<file path="config.mk">
export PLATFORM = ihp-sg13g2
export DESIGN_NAME = uart_transmitter
export DESIGN_NICKNAME = d
export VERILOG_FILES = /design/src/rtl/uart_transmitter.sv
export SDC_FILE = /design/constraint.sdc
export NUM_CORES = 1
export LEC_CHECK = 0
export BUFFER_PORTS_ARGS = -buffer_cell sg13g2_buf_2
export CAP_MARGIN = 20
export CELL_PAD_IN_SITES_DETAIL_PLACEMENT = 0
export CELL_PAD_IN_SITES_GLOBAL_PLACEMENT = 2
export CORE_MARGIN = 35
export CORE_UTILIZATION = 39
export DETAILED_ROUTE_END_ITERATION = 16
export GPL_ROUTABILITY_DRIVEN = 1
export PLACE_DENSITY_LB_ADDON = 0.08
export SLEW_MARGIN = 20
export SYNTH_ARGS = -nofsm -noshare
export SYNTH_HDL_FRONTEND = slang
export SYNTH_SLANG_ARGS = --single-unit
</file>
<file path="constraint.sdc">
create_clock -name CLK -period 2.16 [get_ports CLK]
set_input_delay 0.216 -clock CLK [delete_from_list [all_inputs] [get_ports CLK]]
set_output_delay 0.216 -clock CLK [all_outputs]
set_load 0.03 [all_outputs]
</file>
<file path="src/rtl/uart_transmitter.sv">
// UART frame serialiser: start(0), 8 data bits LSB first, parity, stop(1).
// Each bit is held for CLKS_PER_BIT clocks; all outputs come straight from flops.
module uart_transmitter #(
  parameter int CLKS_PER_BIT = 1,
  parameter bit PARITY_ODD   = 1'b0
) (
  input  logic       CLK,
  input  logic       RST,
  input  logic       TX_start,
  input  logic [7:0] TX_data,
  output logic       TX_out,
  output logic       TX_busy,
  output logic       TX_done
);

  localparam int            CW        = (CLKS_PER_BIT > 1) ? $clog2(CLKS_PER_BIT) : 1;
  localparam logic [CW-1:0] BAUD_LAST = CW'(CLKS_PER_BIT - 1);

  typedef enum logic [2:0] {IDLE, START, DATA, PARITY, STOP} state_e;

  state_e        state_q, state_d;
  logic [CW-1:0] baud_q, baud_d;
  logic [2:0]    bit_q, bit_d;
  logic [7:0]    shift_q, shift_d;
  logic          parity_q, parity_d;
  logic          tx_out_q, tx_out_d;
  logic          busy_q, busy_d;
  logic          done_q, done_d;
  logic          bit_end;

  assign bit_end = (baud_q == BAUD_LAST);

  always_comb begin
    state_d  = state_q;
    baud_d   = baud_q;
    bit_d    = bit_q;
    shift_d  = shift_q;
    parity_d = parity_q;

    if (state_q != IDLE) begin
      baud_d = bit_end ? '0 : baud_q + 1'b1;
    end

    case (state_q)
      IDLE: begin
        baud_d = '0;
        if (TX_start) begin
          shift_d  = TX_data;
          parity_d = (^TX_data) ^ PARITY_ODD;
          state_d  = START;
        end
      end
      START: begin
        if (bit_end) begin
          state_d = DATA;
          bit_d   = 3'd0;
        end
      end
      DATA: begin
        if (bit_end) begin
          shift_d = {1'b0, shift_q[7:1]};
          if (bit_q == 3'd7) begin
            state_d = PARITY;
          end else begin
            bit_d = bit_q + 3'd1;
          end
        end
      end
      PARITY: begin
        if (bit_end) begin
          state_d = STOP;
        end
      end
      STOP: begin
        if (bit_end) begin
          // A request in the final stop cycle chains the next frame with no idle gap.
          if (TX_start) begin
            shift_d  = TX_data;
            parity_d = (^TX_data) ^ PARITY_ODD;
            state_d  = START;
          end else begin
            state_d = IDLE;
          end
        end
      end
      default: state_d = IDLE;
    endcase
  end

  // Outputs are derived from the next state so they land in flops with the state.
  always_comb begin
    tx_out_d = 1'b1;
    case (state_d)
      START:   tx_out_d = 1'b0;
      DATA:    tx_out_d = shift_d[0];
      PARITY:  tx_out_d = parity_d;
      default: tx_out_d = 1'b1;
    endcase
    busy_d = (state_d != IDLE);
    done_d = (state_d == STOP) && (baud_d == BAUD_LAST);
  end

  always_ff @(posedge CLK) begin
    if (RST) begin
      state_q  <= IDLE;
      baud_q   <= '0;
      bit_q    <= 3'd0;
      shift_q  <= 8'd0;
      parity_q <= 1'b0;
      tx_out_q <= 1'b1;
      busy_q   <= 1'b0;
      done_q   <= 1'b0;
    end else begin
      state_q  <= state_d;
      baud_q   <= baud_d;
      bit_q    <= bit_d;
      shift_q  <= shift_d;
      parity_q <= parity_d;
      tx_out_q <= tx_out_d;
      busy_q   <= busy_d;
      done_q   <= done_d;
    end
  end

  assign TX_out  = tx_out_q;
  assign TX_busy = busy_q;
  assign TX_done = done_q;

endmodule

</file>
==> results of run 1 <==
worst max-delay path, cell delays in order, from the launching register on:
cell,delay (ns)
dfrbpq_1,0.26
inv_1,0.07
a22oi_1,0.17
buf_1,0.23
nand2_1,0.09
a21oi_1,0.08
state kept, by name (all words and copies together) (netlist names):
register  count
TX_busy       1
TX_out        1
bit_q         3
parity_q      1
shift_q       8
state_q       3
cells by family (layout without fill, tap and decap cells):
| logic type | Yosys count | in the layout |
|---|---|---|
| buffers and inverters | 10 | 31 |
| other | 1 | 17 |
| AND/OR/NAND/NOR | 33 | 33 |
| flip-flops | 17 | 17 |
| AO/OA/AOI/OAI | 26 | 26 |
| XOR/XNOR | 8 | 8 |
final cells by class:
cell class,count,area (um^2)
Tie cell,17,123
Clock buffer,5,45.4
Inverter,5,27.2
Clock inverter,3,16.3
Fill cell,246,2020
Timing Repair Buffer,18,154
Sequential cell,17,833
Multi-Input combinational cell,67,673
stage by stage:
stage	worst slack (ns)	cells	power [mW]	hold WS, ns	utilization
CTS	1.15	132	0.660	0.206	0.481
floorplan	1.33	111	0.520	0.275	-
finish	1.15	132	0.652	0.218	0.481
global route	1.08	132	0.680	0.207	0.481
global placement	1.10	124	0.537	0.295	0.465
detailed placement	1.13	124	0.536	0.293	0.465
synth_stat cells (2+ instances only):
master,number
dfrbpq_1,17
a21oi_2,2
nand2b_1,4
nor3_1,3
a22oi_1,10
nor2_1,6
o21ai_1,2
inv_1,5
a21oi_1,11
nand3_1,4
buf_8,2
xnor2_1,7
nand2_1,10
worst max path at each step:
stage                          start         end  slack [ns]  depth (start not counted)
after global routing      state_q[2]  shift_q[0]        1.08                          5
after floorplan           state_q[2]  shift_q[1]        1.33                          5
after detailed placement    TX_start  shift_q[2]        1.13                          6
final                     state_q[2]  shift_q[2]        1.15                          5
after global placement      TX_start  shift_q[1]        1.10                          6
after CTS                 state_q[1]  shift_q[2]        1.15                          5
power groups by stage:
stage	clock network [mW]	logic, mW	registers, mW
6_report	0.123	0.0728	0.456
5_1_grt	0.142	0.0809	0.457
3_3_place_gp	0	0.0734	0.463
3_5_place_dp	0	0.0729	0.463
4_1_cts	0.131	0.0733	0.456
2_1_floorplan	0	0.0560	0.464
metal layers:
| layer | track usage | up-vias | share of wire | wire (um) |
|---|---|---|---|---|
| Metal2 | 0.0503 | 308 | 0.52 | 1420 |
| Metal4 | 0 | 0 | 0.0051 | 14 |
| Metal5 | 0 | - | 0 | 0 |
| Metal1 | - | 392 | - | - |
| Metal3 | 0.0420 | 5 | 0.48 | 1320 |
==> reports/metrics.csv, run 1 <==
metric;value;unit
path_class;reg -> reg;
period_share;0.468;
antenna_left;0;
num_antenna_cells;0;
yosysSeqAreaShare;0.515;
std_cell_rows;16;
fp.dieArea;18100;um^2
final_cell_mix;buf_2, dfrbpq_1, tiehi, a21oi_1;
cts-root-buf;buf_2;
drive_gt1_frac;0.182;
place_congestion;0.477;
finalHoldViolCount;0;
synth_xor_area_frac;0.0718;
num_vias;705;
holdBufCountCts;0;
drtPass1Iterations;4;
grt_pass1_wl;4380;um
initial_core_util;0.416;
synth_cells;95;
drv_fanout;0;
regToRegEndpoint;shift_q[2];
num_tap_cells;0;
clkPwrFrac;0.189;
power_density;348;nW/um^2
maxSlewViolCount;0;
start_kind;flop;
hold_depth;4;
timing.slew.headroom;0.927;
grt_remaining_overflow;0;
skew;0.00636;ns
numCtsBuffers;5;
p_leak;130;nW
rr_startpoint;state_q[2];
syn_to_final_growth;15.7;%
setup_viol;0;
drt_iter0_drc;30;
grt_pass1_vias;724;
ys_seq_elements;17;
io_buffers;13;
final_common_cell;buf_2;
avgRoutedWirePerCell;20.8;um
fin_nets;142;
clock_path_buffers;2;
viasPerCell;5.34;
worstPathMaxFanout;8;
grtUsageTotal;0.0229;
outcome;completed;
synth_top_area_share;0.515;
critPathRequiredTime;2.22;ns
dpl_cell_area;1810;um^2
internal_power;0.529;mW
cts_tree;done;
post_cts.repair.setup_buffers;0;
dp_hpwl;2190;um
clock_sinks;17;
max_freq;989;MHz
synth-simple-area-share;0.177;
final_area;1870;um^2
worstSkewPairLatency;0.19;ns
htreeDepth;2;
drc;0;
core;3890;um^2
yosysWarnings;1;
period_needed;1.01;ns
synth_area;1620;um^2
holdPathEnd;parity_q;
ys_types;25;
setup-tns-final;0;ns
ir_drop;2.72;mV
yosysTopAreaCell;dfrbpq_1;
wl;2750;um
postCtsResizedCells;0;
rr_worst_depth;5;
netSwitchingPower;0.123;mW
syn_avg_cell_area;17.0;um^2
die_y;134;um
r2r_setup_slack;1.15;ns
io_pins;14;
grt_max_degree;9;
rsz0062_at_grt;false;
pwr-share-comb;0.112;
synth_comb_area_leader;simple AND/OR/NAND/NOR gates;
clkTransAtPathRegs;0.05;ns
min_from;RST;
synth_flop_cell;dfrbpq_1;
synth_compound_area_frac;0.167;
antenna_found_initial;0;
tightest_slew;0.184;ns
crit_arrival;1.07;ns
crit_path_end_kind;flop;
switching_share;0.188;
max_cap_viol_count;0;
die_width;134;um
seq_power_share;0.699;
hold_class;in -> reg;
synth_area_leaders;dfrbpq_1, a22oi_1, xnor2_1;
synthMuxAreaShare;0;
Power figures use the tool's default switching activity.
==> inputs of run 2 (changes only) <==
--- a/config.mk
+++ b/config.mk
@@ -5,12 +5,13 @@
 export SDC_FILE = /design/constraint.sdc
 export NUM_CORES = 1
 export LEC_CHECK = 0
+export ABC_AREA = 1
 export BUFFER_PORTS_ARGS = -buffer_cell sg13g2_buf_2
 export CAP_MARGIN = 20
 export CELL_PAD_IN_SITES_DETAIL_PLACEMENT = 0
 export CELL_PAD_IN_SITES_GLOBAL_PLACEMENT = 2
 export CORE_MARGIN = 35
-export CORE_UTILIZATION = 39
+export CORE_UTILIZATION = 32
 export DETAILED_ROUTE_END_ITERATION = 16
 export GPL_ROUTABILITY_DRIVEN = 1
 export PLACE_DENSITY_LB_ADDON = 0.08
==> constraint.sdc (replaced) <==
create_clock -name CLK -period 0.86 [get_ports CLK]
set_input_delay 0.086 -clock CLK [delete_from_list [all_inputs] [get_ports CLK]]
set_output_delay 0.086 -clock CLK [all_outputs]
set_load 0.03 [all_outputs]
==> run 2 against run 1 <==
Register-to-register slack got worse by 1.2 ns. Clock power rose to 3.4 times the previous value. Worst setup slack got worse by 1.2 ns. Clock skew fell by 0.0024 ns. Total power rose to 2.8 times the previous value. Critical path type unchanged. The flow now finishes with violations (negative setup slack). Die area rose by 8.6%. Final area rose by 11%. Synthesized cell count rose by 3.2%. Utilization fell by 1.6 points. First-iteration DRC count rose by 17%.
==> reports/metrics.csv, run 2 <==
metric;value;unit
outcome;complete, but fails checks;
violations;negative setup slack;
cts-root-buf;buf_4;
rsz0062_at_grt;true;
wl_metal4;21;um
ir_drop;7.01;mV
finalHoldViolCount;0;
wl_metal2;1690;um
setup_viol;7;
wl;3010;um
cts_tree;done;
viasPerCell;4.97;
maxSlewViolCount;0;
final_cell_mix;tiehi, buf_2, nand2_1, buf_1, dfrbpq_1;
fillers;294;
dpl_cell_area;1910;um^2
grt_pass1_vias;787;
path_class;reg -> reg;
largest_reg_flops;8;
max_freq;1090;MHz
synth_cells;98;
std_cell_rows;17;
clock_sinks;17;
fin_ws;-0.0535;ns
period_share;1.06;
grt_pass1_wl;4840;um
synth_common_cells;nand2_1, dfrbpq_1, a21oi_1;
power_density;872;nW/um^2
drtPass1Iterations;4;
hold_class;in -> reg;
yosysTopAreaCell;dfrbpq_1;
top_regs;shift_q (8), bit_q (3), state_q (3);
die_y;140;um
timing.slew.headroom;0.938;
drc;0;
grtUsageTotal;0.0225;
grt_remaining_overflow;0;
ys_seq_elements;17;
yosysWarnings;1;
drv_fanout;0;
io_pins;14;
period_needed;0.913;ns
crit_path_end_kind;flop;
skew;0.00398;ns
numCtsBuffers;5;
synth_most_common_cell;nand2_1;
synth_flop_cell;dfrbpq_1;
dp_hpwl;2350;um
fp.dieArea;19600;um^2
grt_use_metal2;0.0562;
setup-tns-final;-0.134;ns
synth_area_leaders;dfrbpq_1, nand2_1, a22oi_1;
busiest_layer;Metal2;
grt_util_metal3;0.0360;
initial_core_util;0.351;
yosysSeqAreaShare;0.530;
critPathRequiredTime;0.93;ns
start_kind;flop;
num_vias;760;
p_leak;153;nW
worstPathMaxFanout;3;
htreeDepth;2;
top_register;shift_q;
final_area;2080;um^2
io_buffers;13;
ys_types;22;
syn_avg_cell_area;16.0;um^2
crit_arrival;0.99;ns
place_congestion;0.470;
grt_max_degree;8;
dr_wl_metal3;1290;um
synth_top_area_share;0.530;
num_antenna_cells;0;
fin_nets;163;
die_width;140;um
syn_to_final_growth;32.3;%
avgRoutedWirePerCell;19.7;um
worstSkewPairLatency;0.19;ns
max_cap_viol_count;0;
drive_gt1_frac;0.248;
clock_path_buffers;2;
tightest_slew;0.155;ns
antenna_left;0;
metal4_usage;0;
clkTransAtPathRegs;0.04;ns
core;4470;um^2
antenna_found_initial;0;
num_tap_cells;0;
drt_iter0_drc;35;
synth_area;1570;um^2
run 2: changes by cell type after synthesis, moves of 2 or more:
cell / previous run / this run
nand2_1: 10 / 18
inv_2: 0 / 2
and2_1: 0 / 2
buf_8: 2 / 0
a22oi_1: 10 / 8
xor2_1: 1 / 4
xnor2_1: 7 / 5
nand2b_1: 4 / 1
inv_1: 5 / 8
a21oi_1: 11 / 9
a21oi_2: 2 / 0
run 2: final cells by class:
cell class,count,area (um^2),area share
clock buffer,5,72.6,0.0349
inverter,11,74.4,0.0358
clock inverter,3,16.3,0.00785
multi-input combinational,67,677,0.325
tie,17,123,0.0593
sequential,17,838,0.403
timing repair buffer,33,278,0.134
run 2: what timing repair did:
action | 4_1_cts | 5_1_grt
hold buffers | 0 | 0
resized for setup | 4 | 11
pin swaps | 4 | 5
gates cloned | 0 | 0
setup buffers | 4 | 2
setup endpoints to repair | 11 | 14
hold endpoints to repair | 0 | 0
run 2: final timing paths:
kind / startpoint / end / slack [ns] / cells after the start
hold / removal: RST / state_q[1] / 0.06 / 2
hold reg to reg: bit_q[1] / bit_q[1] / 0.29 / 2
setup reg to reg: state_q[1] / TX_out / -0.05 / 10
setup / recovery: state_q[1] / TX_out / -0.05 / 10
run 2: routing by layer:
layer	share of wire	vias up
Metal5	0	-
Metal4	0.0070	0
Metal3	0.43	10
Metal2	0.56	314
Metal1	-	436
run 2: critical path, stage by stage (launching register included):
cell and delay [ns]:
dfrbpq_2 0.20, inv_4 0.03, nor3_2 0.10, inv_2 0.05, buf_2 0.08, nand2_2 0.04
o21ai_1 0.08, nor2_1 0.09, nor2_2 0.04, nand2_1 0.03, nand2_1 0.04
run 2: logic make-up (layout without fill, tap and decap cells):
kind of cell           count (synthesis)  after routing  share of synthesized area
AND/OR/NAND/NOR                       36             36                      0.185
AO/OA/AOI/OAI                         22             22                      0.143
flip-flops                            17             17                      0.530
buffers and inverters                 13             52                     0.0543
XOR/XNOR                               9              9                     0.0832
other                                  1             17                    0.00462
run 2: power by group:
| group | switching, mW | internal (mW) |
|---|---|---|
| sequential | 0.0145 | 1.14 |
| clock | 0.194 | 0.224 |
| combinational | 0.140 | 0.105 |
| total | 0.348 | 1.46 |
run 2: through the flow:
step	utilization	total power, mW	hold WS [ns]	worst slack (ns)	instances
floorplan	-	1.30	0.150	-0.0104	114
global placement	0.427	1.39	0.259	-0.0898	141
detailed placement	0.427	1.39	0.259	-0.0693	141
CTS	0.456	1.82	0.0571	-0.0718	153
global route	0.465	1.89	0.0513	-0.123	153
finish	0.465	1.81	0.0594	-0.0535	153
==> inputs of run 3 (changes only) <==
--- a/config.mk
+++ b/config.mk
@@ -14,6 +14,7 @@
 export CORE_UTILIZATION = 32
 export DETAILED_ROUTE_END_ITERATION = 16
 export GPL_ROUTABILITY_DRIVEN = 1
+export MAX_ROUTING_LAYER = Metal4
 export PLACE_DENSITY_LB_ADDON = 0.08
 export SLEW_MARGIN = 20
 export SYNTH_ARGS = -nofsm -noshare
==> run 3 against run 2 <==
Critical path depth stayed put. Largest cell class unchanged. Sequential share of layout area stayed put. Combinational power hardly changed. Global-route usage is 0.87 points higher. Total power hardly changed. The run still ends with negative setup slack unresolved. Hold slack worse by 0.0013 ns. Register-to-register slack hardly changed. Non-clock buffer count stayed put. Largest power group unchanged.
==> reports/metrics.csv, run 3 (synthesis results as in run 2) <==
metric;value;unit
outcome;complete, but fails checks;
violations;negative setup slack;
numCtsBuffers;5;
worstSkewPairLatency;0.19;ns
grt_max_degree;8;
fillers;294;
die_width;140;um
core;4470;um^2
finalHoldViolCount;0;
clock_path_buffers;2;
wl_metal4;53;um
drv_fanout;0;
dr_wl_metal3;1280;um
path_cells;inv_4, nor3_2, inv_2, buf_2, nand2_2, o21ai_1, nor2_1, nor2_2, nand2_1, nand2_1;
skew;0.00358;ns
num_vias;763;
largest_reg_flops;8;
crit_path_frequent_cell;nand2_1;
setup-tns-final;-0.149;ns
maxSlewViolCount;0;
switching_share;0.192;
clkPwrFrac;0.230;
num_tap_cells;0;
cp_slowest_stage_delay;0.20;ns
tightest_slew;0.154;ns
p_leak;153;nW
cts_tree;done;
antenna_left;0;
utilization;0.465;
top_regs;shift_q (8), bit_q (3), state_q (3);
hold_depth;2;
final_cell_mix;tiehi, buf_2, nand2_1, buf_1, dfrbpq_1;
crit_arrival;0.98;ns
cts-root-buf;buf_4;
clkTransAtPathRegs;0.04;ns
fin_ws;-0.0507;ns
regArea;838;um^2
period_share;1.06;
io_buffers;13;
dp_hpwl;2350;um
avgRoutedWirePerCell;19.7;um
max_cap_viol_count;0;
syn_to_final_growth;32.3;%
worstPathMaxFanout;3;
num_antenna_cells;0;
place_congestion;0.577;
fin_nets;163;
grt_remaining_overflow;0;
rr_worst_depth;10;
fp.dieArea;19600;um^2
wl_metal2;1680;um
ir_drop;7.01;mV
wl;3020;um
drc;0;
initial_core_util;0.351;
period_needed;0.911;ns
power_density;872;nW/um^2
netSwitchingPower;0.349;mW
rsz0062_at_grt;true;
cpMaxStageDelayCell;dfrbpq_2;
io_pins;14;
top_register;shift_q;
pwr-share-comb;0.135;
grtUsageTotal;0.0312;
grt_pass1_wl;4860;um
setup_viol;10;
grt_pass1_vias;796;
critPathRequiredTime;0.93;ns
hold_class;in -> reg;
antenna_found_initial;0;
die_y;140;um
path_class;reg -> reg;
crit_path_end_kind;flop;
multi_input_area;677;um^2
start_kind;flop;
max_freq;1100;MHz
clock_sinks;17;
seq_power_share;0.635;
std_cell_rows;17;
drt_iter0_drc;22;
timing.slew.headroom;0.939;
internal_power;1.46;mW
viasPerCell;4.99;
htreeDepth;2;
dpl_worst_slack;-0.0693;ns
drive_gt1_frac;0.248;
drtPass1Iterations;4;
==> run 3: cell counts in the layout (fill, tap and decap cells not counted) <==
Identical to the previous run, type by type.
==> run 3: per-layer routing <==
metal / part of all wire / vias to the layer above / global-route usage
Metal3: 0.42 / 13 / 0.0357
Metal4: 0.018 / 0 / 0
Metal2: 0.56 / 313 / 0.0569
Metal5: 0 / - / -
Metal1: - / 437 / -
==> run 3: critical path, delay by kind of cell, from the launching register on <==
kind / cells / cell delay (ns)
flops: 1 / 0.20
simple gates: 6 / 0.34
buf+inv: 3 / 0.16
compound gates: 1 / 0.07
==> run 3: path summary, 6_finish.rpt <==
path | startpoint | to | slack, ns
min reg2reg | bit_q[1] | bit_q[1] | 0.29
min | RST | state_q[1] | 0.06
max | state_q[1] | TX_out | -0.05
max reg2reg | state_q[1] | TX_out | -0.05
==> run 3: layout make-up <==
type	count	area share
clock buffer	5	0.0349
clock inverter	3	0.00785
inverter	11	0.0358
multi-input combinational	67	0.325
sequential	17	0.403
tie	17	0.0593
timing repair buffer	33	0.134
==> run 3: stage by stage <==
| step | instances | cell area [um^2] | hold WS [ns] | total power, mW |
|---|---|---|---|---|
| 2_1_floorplan | 114 | 1690 | 0.150 | 1.30 |
| 3_3_place_gp | 141 | 1910 | 0.259 | 1.39 |
| 3_5_place_dp | 141 | 1910 | 0.259 | 1.39 |
| 4_1_cts | 153 | 2040 | 0.0571 | 1.82 |
| 5_1_grt | 153 | 2080 | 0.0513 | 1.89 |
| 6_report | 153 | 2080 | 0.0581 | 1.81 |
==> run 3: repair_timing <==
action / CTS / global route
pin swaps: 4 / 5
setup endpoints to repair: 11 / 14
hold buffers: 0 / 0
resized for setup: 4 / 11
setup buffers: 4 / 2
==> run 3: power groups by stage <==
stage | registers [mW] | logic [mW] | clock network (mW)
floorplan | 1.17 | 0.130 | 0
global placement | 1.16 | 0.227 | 0
detailed placement | 1.16 | 0.225 | 0
CTS | 1.15 | 0.235 | 0.432
global route | 1.15 | 0.274 | 0.464
finish | 1.15 | 0.245 | 0.418
